<file path="src/rtl/intr_ctrl_pkg.sv">
// intr_ctrl_pkg: shared FSM states, register offsets and ID read formatting
package intr_ctrl_pkg;
  typedef enum logic [1:0] {IDLE, ASSERT, WAIT_ACK} state_t;
  localparam logic [1:0] REG_MASK = 2'd0;
  localparam logic [1:0] REG_PEND = 2'd1;
  localparam logic [1:0] REG_ID   = 2'd2;
  localparam logic [1:0] REG_ACK  = 2'd3;
  function automatic logic [7:0] id_byte(input logic act, input logic [2:0] id);
    return {act, 4'b0, id};
  endfunction
endpackage

</file>
<file path="src/rtl/intr_prio_enc.sv">
// intr_prio_enc: lowest-index-wins priority encoder
module intr_prio_enc #(
  parameter int NUM_SRC = 8
) (
  input  logic [NUM_SRC-1:0] req,
  output logic               found,
  output logic [2:0]         idx
);
  always_comb begin
    found = |req;
    idx = 3'd0;
    for (int i = NUM_SRC - 1; i >= 0; i--)
      if (req[i]) idx = 3'(i);
  end
endmodule

</file>
<file path="src/rtl/intr_ctrl.sv">
// intr_ctrl: edge-latching, masked, prioritised interrupt controller on the MCU I/O bus
module intr_ctrl
  import intr_ctrl_pkg::*;
#(
  parameter int         NUM_SRC   = 8,
  parameter logic [7:0] BASE_ID   = 8'hE0,
  parameter int         INT_PULSE = 2
) (
  input  logic               CLK,
  input  logic               RESET,
  input  logic [NUM_SRC-1:0] IRQ_SRC,
  input  logic               IO_STRB,
  input  logic [7:0]         PORT_ID,
  input  logic [7:0]         PORT_DIN,
  output logic [7:0]         RD_DATA,
  output logic               RD_HIT,
  output logic               INTERRUPT,
  output logic               ACTIVE
);
  state_t state, nxt;
  logic [NUM_SRC-1:0] mask, pend, prev_src, rise, clr, w1c;
  logic [7:0] off;
  logic [3:0] cnt;
  logic [2:0] active_id, sel;
  logic found, dispatch, ack_seen, wr, wr_mask, wr_pend, wr_ack;
  intr_prio_enc #(.NUM_SRC(NUM_SRC)) u_enc (.req(pend & mask), .found(found), .idx(sel));
  assign off       = PORT_ID - BASE_ID;
  assign RD_HIT    = off < 8'd4;
  assign wr        = IO_STRB && RD_HIT;
  assign wr_mask   = wr && off[1:0] == REG_MASK;
  assign wr_pend   = wr && off[1:0] == REG_PEND;
  assign wr_ack    = wr && off[1:0] == REG_ACK;
  assign rise      = IRQ_SRC & ~prev_src;
  assign w1c       = wr_pend ? PORT_DIN[NUM_SRC-1:0] : '0;
  assign dispatch  = state == IDLE && found;
  assign INTERRUPT = state == ASSERT;
  assign ACTIVE    = state != IDLE;
  always_comb begin
    clr = '0;
    for (int i = 0; i < NUM_SRC; i++) clr[i] = dispatch && sel == 3'(i);
  end
  always_comb begin
    nxt = state == IDLE   ? (found ? ASSERT : IDLE)
        : state == ASSERT ? (cnt == 4'd1 ? ((ack_seen || wr_ack) ? IDLE : WAIT_ACK) : ASSERT)
        : (wr_ack ? IDLE : WAIT_ACK);
  end
  always_ff @(posedge CLK or posedge RESET)
    if (RESET) state <= IDLE;
    else state <= nxt;
  // a fresh edge outranks both the W1C write and the dispatch clear
  always_ff @(posedge CLK or posedge RESET)
    if (RESET) begin
      mask      <= '0;
      pend      <= '0;
      prev_src  <= '0;
      active_id <= 3'd0;
      cnt       <= 4'd0;
      ack_seen  <= 1'b0;
    end else begin
      prev_src <= IRQ_SRC;
      pend     <= (pend & ~clr & ~w1c) | rise;
      if (wr_mask) mask <= PORT_DIN[NUM_SRC-1:0];
      if (dispatch) begin
        active_id <= sel;
        cnt       <= 4'(INT_PULSE);
      end else if (state == ASSERT) cnt <= cnt - 4'd1;
      ack_seen <= state == ASSERT && (ack_seen || wr_ack);
    end
  always_comb
    RD_DATA = !RD_HIT                ? 8'h00
            : off[1:0] == REG_MASK  ? 8'(mask)
            : off[1:0] == REG_PEND  ? 8'(pend)
            : off[1:0] == REG_ID    ? id_byte(ACTIVE, active_id)
            : 8'h00;
endmodule
</file>
<file path="config.mk">
export PLATFORM = ihp-sg13g2
export DESIGN_NAME = intr_ctrl
export DESIGN_NICKNAME = d
export VERILOG_FILES = /design/src/rtl/intr_ctrl_pkg.sv /design/src/rtl/intr_prio_enc.sv /design/src/rtl/intr_ctrl.sv
export SDC_FILE = /design/constraint.sdc
export NUM_CORES = 1
export LEC_CHECK = 0
export CAP_MARGIN = 20
export CORE_UTILIZATION = 61
export CTS_BUF_LIST = sg13g2_buf_4 sg13g2_buf_8 sg13g2_buf_16
export CTS_CLUSTER_SIZE = 6
export DETAILED_ROUTE_END_ITERATION = 6
export DONT_BUFFER_PORTS = 1
export GPL_ROUTABILITY_DRIVEN = 0
export GPL_TIMING_DRIVEN = 0
export PLACE_DENSITY = 0.81
export SLEW_MARGIN = 20
export SYNTH_ARGS = -nofsm -noshare
export SYNTH_HDL_FRONTEND = slang
export SYNTH_SLANG_ARGS = --single-unit
</file>
<file path="constraint.sdc">
create_clock -name CLK -period 1.3 [get_ports CLK]
set_clock_uncertainty 0.1 [all_clocks]
set_input_delay 0.26 -clock CLK [delete_from_list [all_inputs] [get_ports CLK]]
set_output_delay 0.26 -clock CLK [all_outputs]
set_load 0.02 [all_outputs]
</file>
# Word-level counts from Yosys, hierarchy flattened
# Index checks and enable logic that the tools add are counted.
# W data, S select, Z words.
totals:
  n_memories: 0
  mem_bits_rw: 0
  input_bits: 27
  romBits: 0
  latch_bits: 0
  register_bits: 34
  wordCells: 72
op_classes:
  muxes: 21
  order_cmp: 1
  n_bitwise: 8
  div_mod_pow: 0
  reduce_logical: 21
  n_shift: 0
  n_addsub: 2
  n_mul: 0
  n_eq_ne: 12
op_table:
  columns: ["cell", "n"]
  rows:
  - ["$mux W8", 5]
  - ["$and A8 B8 Y8", 4]
  - ["$mux W3", 8]
  - ["$not A8 Y8", 3]
  - ["$logic_and A1 B1 Y1", 14]
  - ["$eq A3 B3 Y1 const B", 4]
  - ["$mux W2", 5]
  - ["$lt A8 B3 Y1 const B", 1]
  - ["$mux W4", 2]
  - ["$or A8 B8 Y8", 1]
  - ["$reduce_or A8 Y1", 1]
  - ["$sub A8 B8 Y8 const B", 1]
  - ["$eq A3 B2 Y1 const B", 2]
  - ["$eq A2 B1 Y1 const B", 2]
  - ["$eq A2 B2 Y1 const B", 2]
  - ["$eq A4 B1 Y1 const B", 1]
  - ["$logic_not A2 Y1", 2]
  - ["$reduce_bool A2 Y1", 2]
  - ["$sub A4 B1 Y4 const B", 1]
  - ["$eq A3 B1 Y1 const B", 1]
  - ["$logic_not A3 Y1", 1]
  - ["$logic_or A1 B1 Y1", 1]
  - ["$mux W1", 1]

# Logic depth before layout (Yosys ltp)
# Gate-level depths: netlist (run 1).
logic_depth:
  depth_word: 15
  ltp_mapped: 7

# By module
# From an unflattened synthesis (run 1), not the netlist that was laid out.
hier_totals:
  hier_cells: 179
  area_unflattened_um2: 3122.4
modules_own_cells:
  columns: ["module", "n_inst", "area_each_um2", "cells_per_inst", "seq_area_each_um2"]
  rows:
  - ["intr_ctrl", 1, 2968.2, 163, 1665.6]
  - ["intr_prio_enc", 1, 154.2, 16, 0.0]

# Worst setup path after synthesis (run 1)
# No wires, ideal clock.
synth_path:
  path_type: "in2reg"
  from: "input port PORT_ID[2]"
  to: "register mask[3]"
  t_required_ns: 1.081
  setup_time_ns: 0.119
  path_slack_ns: 0.091
  t_arrival_ns: 0.991
  stages: 7
  cell_sequence: "nand2b_1 or4_1 buf_4 inv_4 nand4_1 buf_4 mux2_1"
synth_via:
  elab_chain_len: 4
synth_rtl:
  columns: ["item", "line", "source"]
  rows:
  - ["start, declared", "intr_ctrl.sv:13", "input logic [7:0] PORT_ID,"]
  - ["$sub A8 B8 Y8", "intr_ctrl.sv:27", "assign off = PORT_ID - BASE_ID;"]
  - ["$lt A8 B3 Y1", "intr_ctrl.sv:28", "assign RD_HIT = off < 8'd4;"]
  - ["via RD_HIT", "intr_ctrl.sv:16", "output logic RD_HIT,"]
  - ["$logic_and A1 B1 Y1", "intr_ctrl.sv:29", "assign wr = IO_STRB && RD_HIT;"]
  - ["$logic_and A1 B1 Y1", "intr_ctrl.sv:30", "assign wr_mask = wr && off[1:0] == REG_MASK;"]
  - ["end signal, assigned", "intr_ctrl.sv:62", "if (wr_mask) mask <= PORT_DIN[NUM_SRC-1:0];"]
  - ["end, declared", "intr_ctrl.sv:21", "logic [NUM_SRC-1:0] mask, pend, prev_src, rise, clr, w1c;"]
# The timed path passes the listed nets, and every way through them passes these cells.
# A chain may end at the register's enable or synchronous reset.

# Worst setup path in the final report (run 1)
layout_path:
  from: "input port PORT_ID[1]"
  to: "output port RD_DATA[5]"
layout_via:
  elab_chain_len: 5
  word_cells_on_any_way: 7
  cone_classes: "add/sub (1); order compare (1); eq/ne (1); mux (3); reduce/logical (1)"
layout_rtl:
  columns: ["item", "line", "source"]
  rows:
  - ["$sub A8 B8 Y8 *", "intr_ctrl.sv:27", null]
  - ["branches (longest 3 deep; another with $lt A8 B3 Y1)", null, null]
  - ["$mux W8 *", "intr_ctrl.sv:70", "RD_DATA = !RD_HIT ? 8'h00"]
  - ["end, declared", "intr_ctrl.sv:15", "output logic [7:0] RD_DATA,"]
# Mark *: on every way between the ends.

==> results.txt, run 1 <==
- Post-synth top area cell: sg13g2_dfrbpq_1
- Maximum number of pins on one net before global-route repair: 9
* # IOs: 38
* Start point of the critical path: PORT_ID[1]
- The H-tree generated during clock tree synthesis spans 3 levels.
- Once the floorplan was initialized, standard cells occupied 65.26% of the core.
- Number of CTS-inserted buffers: 9
- Reg-to-reg critical path endpoint: cnt[2]
- Share of final-layout standard cells stronger than drive strength 1: 12.33%
* Slowest Stage Delay on Critical Path: 0.12 ns
- Count of different cell masters after synthesis: 25
* Critical Path AT: 0.88 ns
- Sum of net half-perimeters after detailed placement: 4644 um
* Most instantiated library cell after synthesis: sg13g2_dfrbpq_1
* Final non-filler cell area: 3625 um2
- IR analysis of the VDD net gives a maximum drop of 0.004539 V.
- Type of element capturing the critical path: output pin
* TritonCTS sink count: 34
* DRC violation total after the first TritonRoute iteration: 122
- Reg-to-reg setup timing slack: 0.14 ns
- Cell Chain, Critical Path: buf_2, buf_4, nor3_2, nand3_1, buf_4, nor2_2
- Floorplan die area: 11530 um2
* Worst setup SP type: input pin
* Total count of hold-check failures in the final report: 0
- After detailed placement, the total cell area comes to 3248 um2.
- In this run the mean area of a mapped cell was 16.56 um2.
- In this run the core area contains 18 standard-cell rows.
- No sink is reached through more buffers than the 2 on the longest clock path.
* Number of global-route vias before repair: 1518
- On the critical path, the stage with the largest delay is an instance of sg13g2_buf_4.
* Top cells by area in the synthesized netlist: sg13g2_dfrbpq_1 52%, sg13g2_mux2_1 5.7%, sg13g2_nor2_1 5.0%
* Well-Tap Cells: 0
* Max Fclk: 808.3 MHz
- Final worst path period share: 95.16%
- Count of fill cells added during filler insertion: 213
- Pre-CTS setup slack: -0.1438 ns
- Global-route wire length before repair: 9612 um
- Total Routed Length: 6172 um
* Most prevalent standard cell on the critical path: sg13g2_buf_4
* Portion of synthesized cell area occupied by the leading cell type: 52.11%
- Most frequently used flop master after synthesis: sg13g2_dfrbpq_1
* Final layout net count: 250
* Total number of vias: 1522
* Pins over their fanout limit: 0
- Standby leakage power: 103.1 nW
- Worst min-delay path category: in -> reg
- Sequential element share of the synthesized area: 52.11%
- The root buffer cell chosen for the clock tree is sg13g2_buf_4.
- Count of buffers from port buffering: 0
* Post-synth net total: 220
- From synthesis to final layout, the design area changed by 13.39%.
- For the worst setup path, the data required time is 0.94 ns.
* Worst slew slack as a fraction of its limit: 90.56%
- Post-CTS clock slew at the launch and capture registers of the worst setup and hold paths: 0.04 ns
- Once detail routing completed, the nets flagged for antenna violations numbered 0.
* Worst hold slack: 0.04227 ns
* Capturing element of the worst setup path: RD_DATA[5]
- Reg2reg start: mask[3]
* Post-layout minimum cycle time: 1.237 ns
* Final Max Tran Viols: 0
- Overflow left after global routing: 0
- The later pin in the worst-skew pair is clocked with a latency of 0.22 ns.
- Setup violations remaining at the end of the flow were counted as 0.
- The flow ran to the end, and the final reports show no timing, DRC or antenna violations.
- Die outline height: 107.4 um
- Counting instances in the post-synthesis netlist gives the leading cell types as 34 x sg13g2_dfrbpq_1, 22 x sg13g2_nor2_1, 17 x sg13g2_and2_1, 15 x sg13g2_nand2_1.
* Kind of cell adding the most delay to the critical path: simple AND/OR/NAND/NOR gates
* ANT cells: 0
- Minimum setup slack in the final design: 0.06286 ns
* Netlist area before placement: 3197 um2
- Initial antenna violation count: 0
- Die width: 107.4 um
- Total power divided by cell area: 620.1 nW/um2
- Slew @ Worst Pin: 0.2367 ns
* Worst Reg-to-Reg Cells: 4
- Routed wire per std cell: 27.19 um
- Summed over all failing endpoints, the final setup total negative slack is 0 ns.
* Count of state elements after synthesis: 34
- The critical path crosses 6 cells after its start point.
- By startpoint and endpoint, the worst setup path is classified as in -> out.
* Yosys warnings: 1
* TritonCTS clock tree: done
- Post-route DRC: 0
- RSZ-0062 raised after global routing: false
* Max-cap viol count: 0
- Post-Syn Instances: 193
- Dividing the detail-routed via count by the number of cells gives 6.705.
* Sum of buffers and inverters on the critical path: 3
* Area of the core: 4899 um2
* Core occupancy in the finished layout: 74.00%
* Count of TritonRoute iterations in the first routing pass: 4
- Crit-path max FO: 8
- Global routing used 7.819% of the available tracks.
==> worst min-delay path by stage <==
stage                           start  slack [ns]     endpoint  cells after the start
final                      IRQ_SRC[4]        0.04      pend[4]                      2
after global routing       IRQ_SRC[3]        0.02      pend[3]                      2
after CTS                  IRQ_SRC[4]        0.04      pend[4]                      2
after detailed placement   IRQ_SRC[5]        0.19  prev_src[5]                      0
after global placement    prev_src[3]        0.19      pend[3]                      2
after floorplan              state[1]        0.18     state[1]                      2
==> cell type report <==
type / count / area, um2 / share of cell area [%]
repair buffers: 19 / 225.0 / 6.206
plain buffers: 4 / 47.17 / 1.301
clock buffers: 9 / 130.6 / 3.604
inverters: 12 / 72.58 / 2.002
flip-flops and latches: 34 / 1666 / 45.95
clock inverters: 6 / 32.66 / 0.9009
multi-input cells: 143 / 1452 / 40.04
==> where the power goes <==
part,switching (mW),internal [mW],total [mW]
registers,0.0400,1.48,1.52
logic,0.112,0.0986,0.210
clock network,0.251,0.267,0.519
total,0.403,1.84,2.25
==> stage by stage <==
stage	cells	power (mW)
after floorplan	193	1.669
after global placement	193	1.701
after detailed placement	200	1.719
after CTS	224	2.248
after global routing	227	2.337
final	227	2.248
==> layer usage <==
| layer | vias to the layer above | track usage (%) | share of wire [%] | routed length (um) |
|---|---|---|---|---|
| Metal4 | 0 | 0 | 3.2 | 196 |
| Metal3 | 46 | 12.46 | 47 | 2884 |
| Metal1 | 761 | - | - | - |
| Metal5 | - | 0 | 0 | 0 |
| Metal2 | 715 | 19.68 | 50 | 3091 |
==> sequential cells by signal (all words and copies together) (netlist names) <==
signal     flops
cnt            4
pend           8
active_id      3
ack_seen       1
mask           8
prev_src       8
state          2
==> logic make-up after synthesis <==
group	synth area share, %
muxes	5.676
xor gates and xnor gates	1.362
AOI/OAI and AO/OA	13.55
buffers and inverters	3.746
DFF	52.11
and+or+nand+nor	23.56
==> cells in the final DEF, fill, tap and decap left out, drive strengths merged, types with 8 or more instances in the layout <==
cell | synthesis | layout
dfrbpq | 34 | 34
buf | 4 | 24
nor2 | 23 | 23
inv | 12 | 18
and2 | 17 | 17
nand2 | 15 | 15
o21ai | 13 | 13
a21oi | 13 | 13
nand2b | 10 | 10
mux2 | 10 | 10
a22oi | 9 | 9
nor2b | 9 | 9
dlygate4sd3 | 0 | 8
==> repair_timing <==
action                                  in CTS  in global routing
setup buffers                                1                  3
endpoints found under the hold margin        8                  0
hold buffers                                 8                  0
endpoints found under the setup margin       8                  8
pin swaps                                    1                  2
gates resized for setup                     10                  2
Power figures use the tool's default switching activity.
==> inputs of run 2 (changes only) <==
REMOVE_ABC_BUFFERS = 1   (was unset)
==> run 2 against run 1 <==
  * Flip-flop and latch count is the same
  * Worst setup slack worse by 0.020 ns
  * Critical endpoint is now RD_DATA[7]
  * Non-clock buffer count down 7
  * Sequential share of layout area up 1.3 points
  * Fmax fell by 1.6%
  * Critical path type is now reg -> out
  * Utilization down 2.1 points
  * Register-to-register slack got worse by 0.03 ns
  * Largest cell class unchanged
==> results.txt, run 2 (synthesized netlist as in run 1, its figures left out) <==
- Critical Path AT: 0.90 ns (was 0.88 ns)
* Number of global-route vias before repair: 1470 (was 1518)
- The total placed instance area is 3193 um2 (was 3248 um2).
* Sum of net half-perimeters after detailed placement: 4493 um (was 4644 um)
- Floorplan die area: 11530 um2 (unchanged)
- Worst slew slack as a fraction of its limit: 89.74% (was 90.56%)
* Clock latency on the worst-skew pair: 0.22 ns (about the same)
- The endpoint kind of the worst setup timing path was an output pin (unchanged).
* Max Fclk: 795.5 MHz (was 808.3 MHz)
- The die extent in x came to 107.4 um (unchanged).
- Total power divided by cell area: 634.4 nW/um2 (was 620.1 nW/um2)
- Final setup violation count: 0 (unchanged)
- The type of origin of the critical path is a register (was input pin).
- The number of DRC violations after detailed-routing iteration 0 was 99 (was 122).
- # IOs: 38 (unchanged)
* Worst min-delay path category: in -> reg (unchanged)
- Final non-filler cell area: 3524 um2 (was 3625 um2)
- Overflow left after global routing: 0 (unchanged)
- The sum of routed wire length over all layers came to 5867 um (was 6172 um).
- The area added between synthesis and finish came to 10.22% (was 13.39%).
* Post-route DRC: 0 (unchanged)
* Pins over their fanout limit: 0 (unchanged)
- Number of vias per cell: 6.695 (was 6.705)
- The pin count of the biggest net entering global routing was 11 (was 9).
* Total number of vias: 1473 (was 1522)
- The number of nets in the final layout is 243 (was 250).
* Critical path data required time: 0.94 ns (about the same)
- The final critical delay including setup and external delays is 1.257 ns (was 1.237 ns).
* Pre-CTS setup slack: -0.5166 ns (was -0.1438 ns)
* Initial antenna violation count: 0 (unchanged)
- Antenna Nets Post-Route: 0 (unchanged)
- Cell with the largest stage delay on the worst path: sg13g2_dfrbpq_1 (was sg13g2_buf_4)
* Number of CTS-inserted buffers: 9 (unchanged)
* Count of placed standard cells in the final layout, fillers left out: 220 (was 227)
- Most prevalent standard cell on the critical path: sg13g2_nor2_2 (was sg13g2_buf_4)
* Minimum setup slack in the final design: 0.04294 ns (was 0.06286 ns)
- The fraction of final layout cells with drive strength greater than 1 was 7.727% (was 12.33%).
- Well-Tap Cells: 0 (unchanged)
* Crit-path max FO: 8 (unchanged)
* Final Max Tran Viols: 0 (unchanged)
* Routed wire per std cell: 26.67 um (was 27.19 um)
- Status: completed (unchanged).
- The total number of H-tree levels is 3 (unchanged).
* Count of TritonRoute iterations in the first routing pass: 4 (unchanged)
- RSZ-0062 raised after global routing: true (was false).
- Max-cap viol count: 0 (unchanged)
- Most frequent cells in the layout: 34 x sg13g2_dfrbpq_1, 18 x sg13g2_nor2_1, 17 x sg13g2_and2_1 (was 34 x sg13g2_dfrbpq_1, 17 x sg13g2_and2_1, 16 x sg13g2_inv_1)
* TritonCTS sink count: 34 (unchanged)
- Cell Chain, Critical Path: nor2_2, a21oi_1, a22oi_1, nor2_2 (was buf_2, buf_4, nor3_2, nand3_1, buf_4, nor2_2)
- Core occupancy in the finished layout: 71.93% (was 74.00%)
* Die outline height: 107.4 um (unchanged)
- Global-route wire length before repair: 9360 um (was 9612 um)
- The most common cell after layout, fill and taps aside is sg13g2_dfrbpq_1 (unchanged).
* ANT cells: 0 (unchanged)
- Area of the core: 4899 um2 (unchanged)
- The clock root buffer was sg13g2_buf_4 (unchanged).
- The transition time at the pin with the least slew margin is 0.2572 ns (was 0.2367 ns).
* Count of buffers from port buffering: 0 (unchanged)
- The register-to-register setup slack was 0.11 ns (was 0.14 ns).
- The row count came to 18 (unchanged).
* Maximum root-to-sink buffer count: 2 (unchanged)
* Slowest Stage Delay on Critical Path: 0.20 ns (was 0.12 ns)
- TritonCTS clock tree: done (unchanged)
* Total count of hold-check failures in the final report: 0 (unchanged)
* Category of the most critical setup path: reg -> out (was in -> out)
* Worst IR Drop VDD: 0.004045 V (was 0.004539 V)
- Post-CTS clock slew at the launch and capture registers of the worst setup and hold paths: 0.04 ns (about the same)
- The initial standard-cell utilization of the core is 65.26% (unchanged).
- Largest registers: mask (8), pend (8), prev_src (8) (unchanged).
* Cells after DPL: 195 (was 200)
* Standby leakage power: 105.7 nW (was 103.1 nW)
- The fraction of the cycle the final worst path needs is 96.70% (was 95.16%).
- The global-route usage over all layers was 7.551% (was 7.819%).
[run 2: cell types whose count changed in the layout (fill, tap and decap cells not counted)]
cell	change
sg13g2_nor3_2	-1
sg13g2_buf_4	-3
sg13g2_buf_2	-2
sg13g2_buf_1	-2
sg13g2_nor2_1	+5
sg13g2_nor2_2	-5
sg13g2_nor3_1	+1
[run 2: metrics by stage]
stage                     total power, mW  hold WS [ns]   TNS, ns
after CTS                           2.236       0.03467         0
after global placement              1.698        0.1908    -4.886
after global routing                2.322       0.03808  -0.05325
after detailed placement            1.715        0.1926    -4.075
final                               2.235       0.04099         0
after floorplan                     1.666        0.1801    -1.550
[run 2: power by group]
part           internal [mW]  switching, mW
combinational         0.0943          0.107
sequential              1.48         0.0418
clock                  0.267          0.245
total                   1.84          0.394
[run 2: final cells by class]
type                       instances  area [um2]
fill                             224        1375
multi-input combinational        143        1426
clock inverter                     6       32.66
timing repair buffer              16       196.0
clock buffer                       9       130.6
sequential                        34        1666
inverter                          12       72.58
[run 2: worst max-delay path, delay by kind of cell, from the launching register on]
family / cells / cell delay (ns)
and+or+nand+nor: 2 / 0.26
AOI/OAI and AO/OA: 2 / 0.23
DFF: 1 / 0.20
[run 2: routing by layer]
layer	up-vias	part of all wire (%)	global-route usage [%]	wire length [um]
Metal4	0	4.3	0	253
Metal3	48	46	11.88	2687
Metal5	-	0	0	0
Metal1	745	-	-	-
Metal2	680	50	19.21	2926
[run 2: worst paths after layout]
path | from | to | cells past startpoint
min in group asynchronous | RESET | pend[0] | 2
max in group asynchronous | RESET | mask[3] | 3
max | state[1] | RD_DATA[7] | 4
max reg2reg | mask[3] | active_id[0] | 4
min reg2reg | state[1] | state[1] | 2
min | IRQ_SRC[2] | pend[2] | 2
[run 2: timing repair]
item | 4_1_cts | 5_1_grt
hold buffers | 8 | 0
endpoints found under the setup margin | 9 | 6
hold endpoints to repair | 8 | 0
gates resized for setup | 1 | 3
pin swaps | 1 | 0
setup buffers | 1 | 1
==> inputs of run 3 (changes only) <==
CAP_MARGIN = 5   (was 20)
GPL_TIMING_DRIVEN = unset   (was 0)
RECOVER_POWER = 25   (was unset)
==> run 3 against run 2 <==
  * Die area unchanged
  * Clock power barely moved
  * Wire length increased by 1.5%
  * Sequential share of layout area down 0.69 points
  * Hold slack got worse by 0.00074 ns
  * Register-to-register slack gained 0.02 ns
  * Combinational power about the same
  * Cell count up 3.2%
  * First-iteration DRC count is 32% higher
  * Highest routed layer unchanged
==> results.txt, run 3 (synthesized netlist as in run 1, its figures left out) <==
* Status: completed (unchanged)
* WHS Path Cells: 2 (unchanged)
- The antenna diode count came to 0 (unchanged).
- Root Driver: sg13g2_buf_4 (unchanged)
- The total instance count after detailed placement was 203 (was 195).
- The via count of the first global-routing pass is 1510 (was 1470).
- Area of the core: 4899 um2 (unchanged)
- The total number of H-tree levels is 3 (unchanged).
- The TritonCTS clock tree is done (unchanged).
* Count of fill cells added during filler insertion: 209 (was 224)
- The beginning of the worst hold path is IRQ_SRC[2] (unchanged).
* Critical path data required time: 0.94 ns (about the same)
- RSZ-0062 raised after global routing: true (unchanged)
- The global-route usage over all layers is 7.930% (was 7.551%).
- The worst flop-to-flop path startpoint is mask[2] (was mask[3]).
- Final setup violation count: 0 (unchanged)
- The number of buffers created by CTS is 9 (unchanged).
- Total number of vias: 1505 (was 1473)
- Most frequent cells in the layout: 33 x sg13g2_dfrbpq_1, 22 x sg13g2_nor2_1, 17 x sg13g2_and2_1 (was 34 x sg13g2_dfrbpq_1, 18 x sg13g2_nor2_1, 17 x sg13g2_and2_1).
- The critical path data arrival time came to 0.86 ns (was 0.90 ns).
* DRC violation total after the first TritonRoute iteration: 131 (was 99)
- Well-Tap Cells: 0 (unchanged)
- The routed via count divided by cell count was 6.630 (was 6.695).
- Max-cap viol count: 0 (unchanged)
* Maximum number of pins on one net before global-route repair: 11 (unchanged)
- The register-to-register setup slack was 0.13 ns (was 0.11 ns).
- The worst hold endpoint is pend[2] (unchanged).
* Clock latency on the worst-skew pair: 0.22 ns (about the same)
* Routed wire per std cell: 26.24 um (was 26.67 um)
* Worst IR Drop VDD: 0.003263 V (was 0.004045 V)
* Worst Reg-to-Reg Cells: 5 (was 4)
* Minimum setup slack in the final design: 0.07910 ns (was 0.04294 ns)
* Pre-CTS setup slack: 0.04656 ns (was -0.5166 ns)
- The clock-pin slew reported for the worst setup and hold paths after clock tree synthesis was 0.04 ns (about the same).
* Worst setup SP type: input pin (was register)
- Total power divided by cell area: 623.6 nW/um2 (was 634.4 nW/um2)
- Crit-path max FO: 5 (was 8)
* # IOs: 38 (unchanged)
- Worst min-delay path category: in -> reg (unchanged)
- The total die area is 11530 um2 (unchanged).
* Sum of net half-perimeters after detailed placement: 4558 um (was 4493 um)
- The maximum buffer depth of the clock tree was 2 (unchanged).
- Final worst path period share: 93.92% (was 96.70%)
* Cell with the largest stage delay on the worst path: sg13g2_nor2_1 (was sg13g2_dfrbpq_1)
- Initial antenna violation count: 0 (unchanged)
* Global-route wire length before repair: 9770 um (was 9360 um)
- Slowest Stage Delay on Critical Path: 0.24 ns (was 0.20 ns)
* Final non-filler cell area: 3580 um2 (was 3524 um2)
- Post-route DRC: 0 (unchanged)
- Initial core utilization: 65.26% (unchanged)
* Placed instance area: 3291 um2 (was 3193 um2)
* Total Routed Length: 5957 um (was 5867 um)
- Standby leakage power: 106.6 nW (was 105.7 nW)
- Largest registers: mask (8), pend (8), prev_src (8) (unchanged)
* Total count of hold-check failures in the final report: 0 (unchanged)
- The die extent in x is 107.4 um (unchanged).
- The most common cell after layout, fill and taps aside was sg13g2_dfrbpq_1 (unchanged).
- Final Max Tran Viols: 0 (unchanged)
- The highest attainable clock frequency was 819.1 MHz (was 795.5 MHz).
- Overflow left after global routing: 0 (unchanged)
* Type of element capturing the critical path: output pin (unchanged)
- Worst slew slack as a fraction of its limit: 90.88% (was 89.74%)
- The fraction of final layout cells with drive strength greater than 1 is 9.251% (was 7.727%).
- Start point of the critical path: PORT_ID[3] (was state[1])
- The critical register-to-register path endpoint was cnt[3] (was active_id[0]).
- Category of the most critical setup path: in -> out (was reg -> out)
* Pins over their fanout limit: 0 (unchanged)
- The number of nets in the final layout is 250 (was 243).
* TritonCTS sink count: 34 (unchanged)
* Storage cell area: 1667 um2 (was 1666 um2)
- The transition time at the pin with the least slew margin is 0.2287 ns (was 0.2572 ns).
- Count of TritonRoute iterations in the first routing pass: 4 (unchanged)
* Die outline height: 107.4 um (unchanged)
- Area of the multi-input gates: 1412 um2 (was 1426 um2)
- Placement row count: 18 (unchanged)
- The number of antenna-violating nets in the routed design is 0 (unchanged).
* Count of buffers from port buffering: 0 (unchanged)
* Area added between synthesis and finish: 11.97% (was 10.22%)
* Count of placed standard cells in the final layout, fillers left out: 227 (was 220)
- Cell Chain, Critical Path: nor3_1, nand3_1, nor2_1 (was nor2_2, a21oi_1, a22oi_1, nor2_2)
- The final critical delay including setup and external delays came to 1.221 ns (was 1.257 ns).
[run 3: cell count changes in the layout (fill, tap and decap cells not counted)]
cell,delta
sg13g2_buf_2,+6
sg13g2_dfrbpq_2,+1
sg13g2_nor2_2,-4
sg13g2_nor2_1,+4
sg13g2_dfrbpq_1,-1
sg13g2_buf_4,+1
[run 3: report_power, final]
| part | total, mW | internal, mW | switching [mW] |
|---|---|---|---|
| Combinational | 0.201 | 0.0967 | 0.104 |
| Clock | 0.511 | 0.267 | 0.244 |
| Sequential | 1.52 | 1.48 | 0.0401 |
| Total | 2.23 | 1.84 | 0.389 |
[run 3: worst max path at each step]
stage / endpoint / slack [ns] / cells after the start
2_1_floorplan: mask[0] / -0.19 / 5
3_3_place_gp: RD_DATA[2] / 0.07 / 5
3_5_place_dp: RD_DATA[2] / 0.05 / 5
4_1_cts: RD_DATA[2] / 0.03 / 5
5_1_grt: RD_DATA[4] / -0.002 / 3
6_report: RD_DATA[4] / 0.08 / 3
[run 3: per-stage QoR]
step	power, mW	hold slack (ns)	setup TNS, ns	util (%)
2_1_floorplan	1.666	0.1801	-1.550	-
3_3_place_gp	1.710	0.1899	0	67.19
3_5_place_dp	1.719	0.1926	0	67.19
4_1_cts	2.246	0.02708	0	73.19
5_1_grt	2.322	0.02902	-0.001665	73.07
6_report	2.232	0.04026	0	73.07
[run 3: final cells by class]
type	count	area share, %
multi-input cells	143	39.43
clock inverters	6	0.9123
inverters	12	2.027
repair buffers	23	7.400
clock buffers	9	3.649
flip-flops and latches	34	46.58
[run 3: metal layers]
| layer | vias up | share of wire [%] | wire (um) | global-route usage [%] |
|---|---|---|---|---|
| Metal5 | - | 0 | 0 | 0 |
| Metal4 | 0 | 5.5 | 327 | 0 |
| Metal3 | 63 | 45 | 2676 | 12.20 |
| Metal2 | 683 | 50 | 2953 | 20.53 |
| Metal1 | 759 | - | - | - |
[run 3: what timing repair did]
| action | CTS | global route |
|---|---|---|
| hold buffers | 8 | 0 |
| setup buffers | 0 | 1 |
| endpoints found under the hold margin | 8 | 0 |
| endpoints found under the setup margin | 0 | 2 |
| resized for setup | 0 | 2 |
[run 3: critical path, delay by kind of cell]
kind          cells  cell delay, ns
simple gates      3            0.60
